File: src/rtl/fetch_sequencer.sv
// Instruction fetch sequencer: fetches each instruction, issues it to the executor,
// waits for the decode result and computes the next PC. Provides start/halt/single-step control.
module fetch_sequencer #(
   parameter int                  PC_WIDTH   = 16,
   parameter int                  INSN_WIDTH = 40,
   parameter logic [PC_WIDTH-1:0] RESET_PC   = '0,
   parameter int                  CNT_WIDTH  = 16
) (
   input  logic                  clk,
   input  logic                  reset_n,
   input  logic                  start,
   input  logic [PC_WIDTH-1:0]   start_pc,
   input  logic                  halt,
   output logic                  ireq,
   output logic [PC_WIDTH-1:0]   iaddr,
   input  logic                  iack,
   input  logic [INSN_WIDTH-1:0] idata,
   output logic [INSN_WIDTH-1:0] insn,
   output logic                  insn_valid,
   input  logic                  exec_done,
   input  logic                  insn_size,
   input  logic                  is_branch,
   input  logic [PC_WIDTH-1:0]   branch_pc,
   output logic [PC_WIDTH-1:0]   pc,
   output logic                  busy,
   output logic [CNT_WIDTH-1:0]  retired
);

   typedef enum logic [1:0] {
      IDLE  = 2'd0,
      FETCH = 2'd1,
      ISSUE = 2'd2,
      EXEC  = 2'd3
   } state_t;

   state_t state;
   logic   halt_pending;

   // Advance is modulo 2^PC_WIDTH; the branch target overrides insn_size entirely.
   logic [PC_WIDTH-1:0] next_pc;
   assign next_pc = is_branch ? branch_pc
                              : pc + (insn_size ? PC_WIDTH'(2) : PC_WIDTH'(1));

   assign iaddr = pc;

   // NOTE: non-blocking assignments throughout, so every branch of the case reads
   // the pre-edge values of pc, retired and halt_pending regardless of statement order.
   always_ff @(posedge clk or negedge reset_n) begin
      if (!reset_n) begin
         state        <= IDLE;
         pc           <= RESET_PC;
         insn         <= '0;
         ireq         <= 1'b0;
         insn_valid   <= 1'b0;
         busy         <= 1'b0;
         retired      <= '0;
         halt_pending <= 1'b0;
      end else begin
         insn_valid <= 1'b0;
         case (state)
            IDLE: begin
               // A lone halt here is dropped; halt together with start arms single-step.
               if (start) begin
                  pc           <= start_pc;
                  halt_pending <= halt;
                  ireq         <= 1'b1;
                  busy         <= 1'b1;
                  state        <= FETCH;
               end
            end
            FETCH: begin
               if (halt) halt_pending <= 1'b1;
               if (iack) begin
                  insn       <= idata;
                  ireq       <= 1'b0;
                  insn_valid <= 1'b1;
                  state      <= ISSUE;
               end
            end
            ISSUE: begin
               if (halt) halt_pending <= 1'b1;
               state <= EXEC;
            end
            EXEC: begin
               if (exec_done) begin
                  pc      <= next_pc;
                  retired <= retired + CNT_WIDTH'(1);
                  if (halt_pending || halt) begin
                     halt_pending <= 1'b0;
                     busy         <= 1'b0;
                     state        <= IDLE;
                  end else begin
                     ireq  <= 1'b1;
                     state <= FETCH;
                  end
               end else if (halt) begin
                  halt_pending <= 1'b1;
               end
            end
            default: begin
               ireq  <= 1'b0;
               busy  <= 1'b0;
               state <= IDLE;
            end
         endcase
      end
   end

endmodule
File: config.mk
export PLATFORM = asap7
export DESIGN_NAME = fetch_sequencer
export DESIGN_NICKNAME = d
export VERILOG_FILES = /design/src/rtl/fetch_sequencer.sv
export SDC_FILE = /design/constraint.sdc
export NUM_CORES = 1
export LEC_CHECK = 0
export ABC_AREA = 1
export BUFFER_PORTS_ARGS = -buffer_cell BUFx4_ASAP7_75t_R
export CELL_PAD_IN_SITES_DETAIL_PLACEMENT = 0
export CELL_PAD_IN_SITES_GLOBAL_PLACEMENT = 1
export CORE_MARGIN = 2
export CORE_UTILIZATION = 35
export CORNER = BC
export DETAILED_ROUTE_END_ITERATION = 8
export GPL_ROUTABILITY_DRIVEN = 0
export PLACE_DENSITY = 0.8
export SYNTH_ARGS = -nofsm -noshare
export SYNTH_HDL_FRONTEND = slang
export SYNTH_SLANG_ARGS = --single-unit
export TNS_END_PERCENT = 1
File: constraint.sdc
# times in ps, capacitances in fF
create_clock -name clk -period 236 [get_ports clk]
set_clock_uncertainty 15 [all_clocks]
set_input_delay 11.8 -clock clk [delete_from_list [all_inputs] [get_ports clk]]
set_output_delay 11.8 -clock clk [all_outputs]
set_load 0.5 [all_outputs]
==> metrics.md, run 1 <==
| Metric | Value |
|---|---|
| Core ar. | 184.4 um2 |
| Place WS | 25.23 ps |
| First-pass GRT wire length | 3072 um |
| Depth of the worst register-to-register path | 9 |
| Commonest non-fill, non-tap cell in the layout | BUFx2 |
| Initial Util | 35.88% |
| Wire per inst | 1.874 um |
| Final worst-path cycle share | 96.44% |
| Worst setup SP type | flop |
| Critical setup path kind | reg -> reg |
| Leak Pwr | 57.26 nW |
| Hold Violations, Final | 0 |
| Outcome | finished, final reports clean |
| Sequential area share after synthesis | 44.68% |
| CTS Buffer Depth | 2 |
| Vias after detailed routing | 6115 |
| HPWL Detailed | 1408 um |
| Synth cell types | 32 |
| Post-synthesis compound-gate area fraction | 19.70% |
| Clock Tree Root | BUFx4 |
| DR pass1 iterations | 4 |
| Fmax | 4394 MHz |
| Htree depth | 3 |
| PnR worst setup slack | 8.402 ps |
| Nets | 1025 |
| Clock-pin slew on the worst setup and hold paths | 17 ps |
| Final Setup Violations | 0 |
| RSZ-0062 raised after global routing | false |
| Total power | 3.143 mW |
| Port bufs | 170 |
| Number of global-route vias before repair | 5833 |
| Full die area | 315.1 um2 |
| TritonCTS Sinks | 78 |
| Die height | 17.75 um |
| Headroom to the max-slew limit | 52.34% |
| Yosys warns | 1 |
| Die extent in x | 17.75 um |
| Cell area after synthesis | 66.18 um2 |
| Worst r2r dst | iaddr[13] |
| CP required | 256 ps |
| Mean post-synth cell area | 0.1316 um2 |
| Worst-path cell chain | BUFx3, AND2x4, NAND2x2, AND2x4, BUFx3, AOI21x1, BUFx2, AOI21x1, BUFx2 |
| Simple-gate share of the synthesized area | 21.37% |
| Antenna cells | 0 |
| Highest fanout seen on the critical path | 12 |
| Most frequent cells in the layout | BUFx2 (209), BUFx4 (179), INVx1 (92) |
| Worst setup path startpoint | state[1] |
| Max Slew Vio Count | 0 |
| Finished Layout Cells | 1050 |
| 1st-iter DRT viols | 123 |
| PD cells | 29780 nW/um2 |
| Gr ovfl total | 0 |
| # IOs | 171 |
| Post-route ant nets | 0 |
| P&R area growth vs syn | 59.48% |
| Total GRT Usage | 7.440% |
| Worst R2R Start | state[1] |
| CP arrival | 247 ps |
| Residual DRC | 0 |
| Crit-path max cell delay | 51 ps |
| Max VDD drop | 0.005717 V |
| Fin util | 57.23% |
| Post-synthesis adder-cell area fraction | 0% |
| XOR/XNOR Fraction of Synth Area | 3.437% |
| Max-Cap Viols | 0 |
| Setup TNS | 0 ps |
| CTS tree | done |
| Vias per cell | 5.824 |
| Final wirelength | 1968 um |
| Cts bufs inserted | 9 |
| Largest net degree at the start of global routing | 79 |
| Cells after Synth | 503 |
| Slowest cell on the critical path | DFFASRHQNx1 |
| Worst hold path type | in -> async |
| Num rows | 50 |
| Share of cells above drive strength 1 | 49.26% |
| Worst Tran Pin Value | 152.5 ps |
| CP Capture Type | flop |
| Latest clock arrival within the worst-skew pair | 48 ps |
| Main combinational cell family by area after synthesis | simple AND/OR/NAND/NOR gates |
| Yosys reg bits | 78 |
| Worst reg-to-reg setup slack | 8 ps |
| Fin crit period | 227.6 ps |
| DP Cell Count | 824 |
repair_timing:
action / CTS / global route
hold buffers: 171 / 38
endpoints found under the hold margin: 142 / 26
setup endpoints to repair: 0 / 2
setup buffers: 0 / 1
registers in the layout, indices dropped and copies added, names as in the netlist:
name and cells:
retired 16, insn_valid 1, insn 40, iaddr 16, ireq 1, halt_pending 1, busy 1, state 2
report_power, final:
part,internal (mW),switching (mW),total [mW]
Sequential,0.767,0.138,0.905
Combinational,1.05,0.833,1.88
Clock,0.172,0.183,0.355
Total,1.99,1.15,3.14
layer usage:
metal | vias to the layer above | routed length, um | global-route usage, %
M1 | 2384 | - | -
M2 | 3255 | 747 | 16.10
M3 | 388 | 937 | 14.74
M4 | 86 | 210 | 3.182
M5 | 2 | 72 | 2.292
M6 | 0 | 0 | 0
M7 | - | 0 | 0
area by class of cell:
type | instances | area, um2
tap | 100 | 2.916
tie | 78 | 3.412
clock buffer | 13 | 1.575
clock inverter | 3 | 0.4957
timing repair buffer | 391 | 33.80
fill | 958 | 78.89
sequential | 78 | 29.57
inverter | 97 | 4.330
multi-input combinational | 290 | 29.45
worst max path at each step:
stage | slack, ps | depth (start not counted) | endpoint
global route | 4 | 8 | iaddr[13]
CTS | 8 | 8 | iaddr[14]
global placement | 30 | 6 | retired[15]
finish | 8 | 9 | iaddr[13]
detailed placement | 25 | 6 | retired[15]
floorplan | 31 | 6 | retired[15]
worst max-delay path, delay by kind of cell, from the launching register on:
family / cells / cell delay, ps
buffers and inverters: 4 / 77
and+or+nand+nor: 3 / 52
DFF: 1 / 51
AOI/OAI and AO/OA: 2 / 16
metrics by stage:
step,hold WS [ps],cell area (um2)
6_report,1.173,105.5
5_1_grt,0.06434,105.5
2_1_floorplan,-20.10,69.55
3_5_place_dp,18.52,88.05
4_1_cts,-24.83,102.7
3_3_place_gp,18.31,88.05
cells by family (layout without fill, tap and decap cells):
family	count (synthesis)	after routing
and+or+nand+nor	148	148
xor gates and xnor gates	14	14
other	1	78
DFF	78	78
AOI/OAI and AO/OA	128	128
buffers and inverters	134	504
cells in the mapped netlist:
library cell	n	area, um2
DFFASRHQNx1	78	29.57
NAND3x1	5	0.8019
AND3x1	54	4.724
AND4x1	1	0.1021
NOR3x1	2	0.3208
OA22x2	1	0.1458
OA21x2	21	2.143
AOI22x1	2	0.2916
NOR2x2	4	0.5832
NAND2x1	30	2.624
OR2x2	1	0.08748
AOI21x1	20	2.333
BUFx3	1	0.08748
NOR2x1	32	2.799
TIEHIx1	1	0.04374
XOR2x1	2	0.3499
INVx3	1	0.07290
INVx1	92	4.024
OAI21x1	22	2.566
BUFx6f	1	0.1458
INVx2	4	0.2333
AND2x2	11	0.9623
XOR2x2	12	1.925
AND2x4	2	0.2916
AO32x1	1	0.1166
AND3x4	1	0.2041
OAI22x1	1	0.1458
AO21x1	59	5.161
OR4x1	2	0.2041
AO22x1	1	0.1312
NAND2x2	3	0.4374
BUFx2	35	2.552
(Power assumes the default switching activity.)
==> inputs of run 2 (changes only) <==
==> constraint.sdc (replaced) <==
# times in ps, capacitances in fF
create_clock -name clk -period 267 [get_ports clk]
set_clock_uncertainty 15 [all_clocks]
set_input_delay 13.35 -clock clk [delete_from_list [all_inputs] [get_ports clk]]
set_output_delay 13.35 -clock clk [all_outputs]
set_load 0.5 [all_outputs]
==> run 2 against run 1 <==
Against the previous run: global-route usage decreased by 0.090 points; sequential share of layout area rose by 0.72 points; cell count fell by 2.7%; first-iteration DRC count rose by 28%; sequential cell count stayed put; register-to-register slack better by 11 ps; die area is the same; cell area down 2.5%; non-clock buffer count down 28; combinational power decreased by 14%; hold slack improved by 0.84 ps; largest power group unchanged.
==> metrics.md, run 2 (synthesized netlist as in run 1, its figures left out) <==
| Metric | Value |
|---|---|
| Max-Cap Viols | 0 (unchanged) |
| Worst hold path type | in -> reg |
| Antenna cells | 0 (unchanged) |
| Wire per inst | 1.891 um (+0.91%) |
| Num rows | 50 (unchanged) |
| Highest fanout seen on the critical path | 18 (+6) |
| Final wirelength | 1933 um (-1.8%) |
| # hold bufs at CTS | 167 (-2.3%) |
| Final worst-path cycle share | 92.73% (-3.7 points) |
| Total GRT Usage | 7.351% (-0.090 points) |
| Design Area, Final | 102.9 um2 (-2.5%) |
| PnR worst setup slack | 19.40 ps (+11.00 ps) |
| TritonCTS Sinks | 78 (unchanged) |
| Leak Pwr | 54.96 nW (-4.0%) |
| Headroom to the max-slew limit | 20.23% (-32 points) |
| CP Capture Type | flop |
| Core ar. | 184.4 um2 (unchanged) |
| Die extent in x | 17.75 um (unchanged) |
| P&R area growth vs syn | 55.50% |
| Max VDD drop | 0.005385 V (-5.8%) |
| Setup TNS | 0 ps (unchanged) |
| Htree depth | 3 (unchanged) |
| Residual DRC | 0 (unchanged) |
| Clock-pin slew on the worst setup and hold paths | 19 ps (+2 ps) |
| Fin crit period | 247.6 ps (+20.00 ps) |
| Worst R2R Start | state[1] |
| First-pass GRT wire length | 3041 um (-1.0%) |
| Worst setup SP type | flop |
| Hold Violations, Final | 0 (unchanged) |
| CTS Buffer Depth | 2 (unchanged) |
| DR pass1 iterations | 4 (unchanged) |
| Hold-critical path depth | 5 |
| Fin util | 55.79% (-1.4 points) |
| Largest register by flop count | insn |
| Clock Tree Root | BUFx4 |
| HPWL Detailed | 1379 um (-2.0%) |
| Worst r2r dst | iaddr[4] |
| RSZ-0062 raised after global routing | false |
| 1st-iter DRT viols | 157 (+28%) |
| Placed Area | 87.38 um2 (-0.76%) |
| Share of cells above drive strength 1 | 47.72% (-1.5 points) |
| Latest clock arrival within the worst-skew pair | 48 ps (about the same) |
| Commonest non-fill, non-tap cell in the layout | BUFx2 |
| Final Hold Slack | 2.010 ps (+0.8371 ps) |
| Critical setup path kind | reg -> reg |
| Number of global-route vias before repair | 5819 (-0.24%) |
| Slowest cell on the critical path | DFFASRHQNx1 |
| Worst reg-to-reg setup slack | 19 ps (+11 ps) |
| CP required | 297 ps (+42 ps) |
| Worst Tran Pin Value | 255.3 ps (+102.8 ps) |
| Fmax | 4039 MHz (-8.1%) |
| Post-route ant nets | 0 (unchanged) |
| Post-CTS Setup Inserts | 0 (unchanged) |
| Post-CTS Resized | 0 |
| Depth of the worst register-to-register path | 7 (-2) |
| Hold_sp | idata[34] |
| Hold endpoint | insn[34] |
| Largest register FFs | 40 (unchanged) |
| Vias after detailed routing | 6059 (-0.92%) |
| Port bufs | 170 (unchanged) |
| Outcome | finished, final reports clean |
| Nets | 997 (-2.7%) |
| Die height | 17.75 um (unchanged) |
| Worst-path cell chain | NOR2x2, NAND2x2, AND2x4, INVx3, OA21x2, AO22x1, BUFx2 |
| Max Slew Vio Count | 0 (unchanged) |
| Gr ovfl total | 0 (unchanged) |
| PD cells | 26450 nW/um2 (-11%) |
| Place WS | 36.08 ps (+10.85 ps) |
| Full die area | 315.1 um2 (unchanged) |
| Final Setup Violations | 0 (unchanged) |
| Cts bufs inserted | 9 (unchanged) |
| Crit-path max cell delay | 66 ps (+14 ps) |
| Vias per cell | 5.929 (+1.8%) |
| CTS tree | done |
| CP arrival | 278 ps (+31 ps) |
| Filler instances | 930 (-2.9%) |
| Most frequent cells in the layout | BUFx2 (190), BUFx4 (179), INVx1 (92) |
| Initial Util | 35.88% (unchanged) |
| # IOs | 171 (unchanged) |
| Largest net degree at the start of global routing | 64 (-19%) |
[run 2: changes by cell type in the layout (fill, tap and decap cells not counted)]
cell	delta
INVx3	+1
INVx5	+1
BUFx8	-2
BUFx6f	-1
BUFx3	-7
BUFx2	-19
CKINVDCx5p33	-1
[run 2: final cells by class]
type | count | area, um2 | share of cell area, %
clock inverter | 4 | 0.3499 | 0.3400
sequential | 78 | 29.57 | 28.73
inverter | 97 | 4.330 | 4.208
multi-input combinational | 290 | 29.45 | 28.62
tie | 78 | 3.412 | 3.315
clock buffer | 12 | 1.400 | 1.360
timing repair buffer | 363 | 31.48 | 30.59
tap | 100 | 2.916 | 2.834
[run 2: worst max path at each step]
stage             start     endpoint  slack (ps)  cells past startpoint
2_1_floorplan  state[0]  retired[15]          62                      6
3_3_place_gp   state[1]     iaddr[1]          40                      7
5_1_grt        state[1]     iaddr[7]          11                      8
4_1_cts        state[1]     iaddr[4]          23                      8
3_5_place_dp   state[1]     iaddr[1]          36                      7
6_report       state[1]     iaddr[4]          19                      7
[run 2: layer usage]
metal,track usage (%),vias to the layer above,wire (um),share of wire (%)
M1,-,2328,-,-
M4,3.292,91,216,11
M7,0,-,0,0
M2,16.37,3232,745,39
M6,0,0,0,0
M5,2.015,2,76,3.9
M3,14.24,406,894,46
[run 2: per-stage QoR]
step                      cells  total power [mW]
final                      1022             2.722
after global routing       1022             2.829
after CTS                  1000             2.716
after global placement      817             2.250
after floorplan             580             1.765
after detailed placement    817             2.264
[run 2: critical path: cells and delay by family, from the launching register on]
family	cells	cell delay [ps]
AO/OA/AOI/OAI	2	39
AND/OR/NAND/NOR	3	83
buffers and inverters	2	35
flip-flops	1	66
[run 2: power breakdown]
part	switching, mW	internal [mW]
clock	0.163	0.137
combinational	0.721	0.894
sequential	0.129	0.679
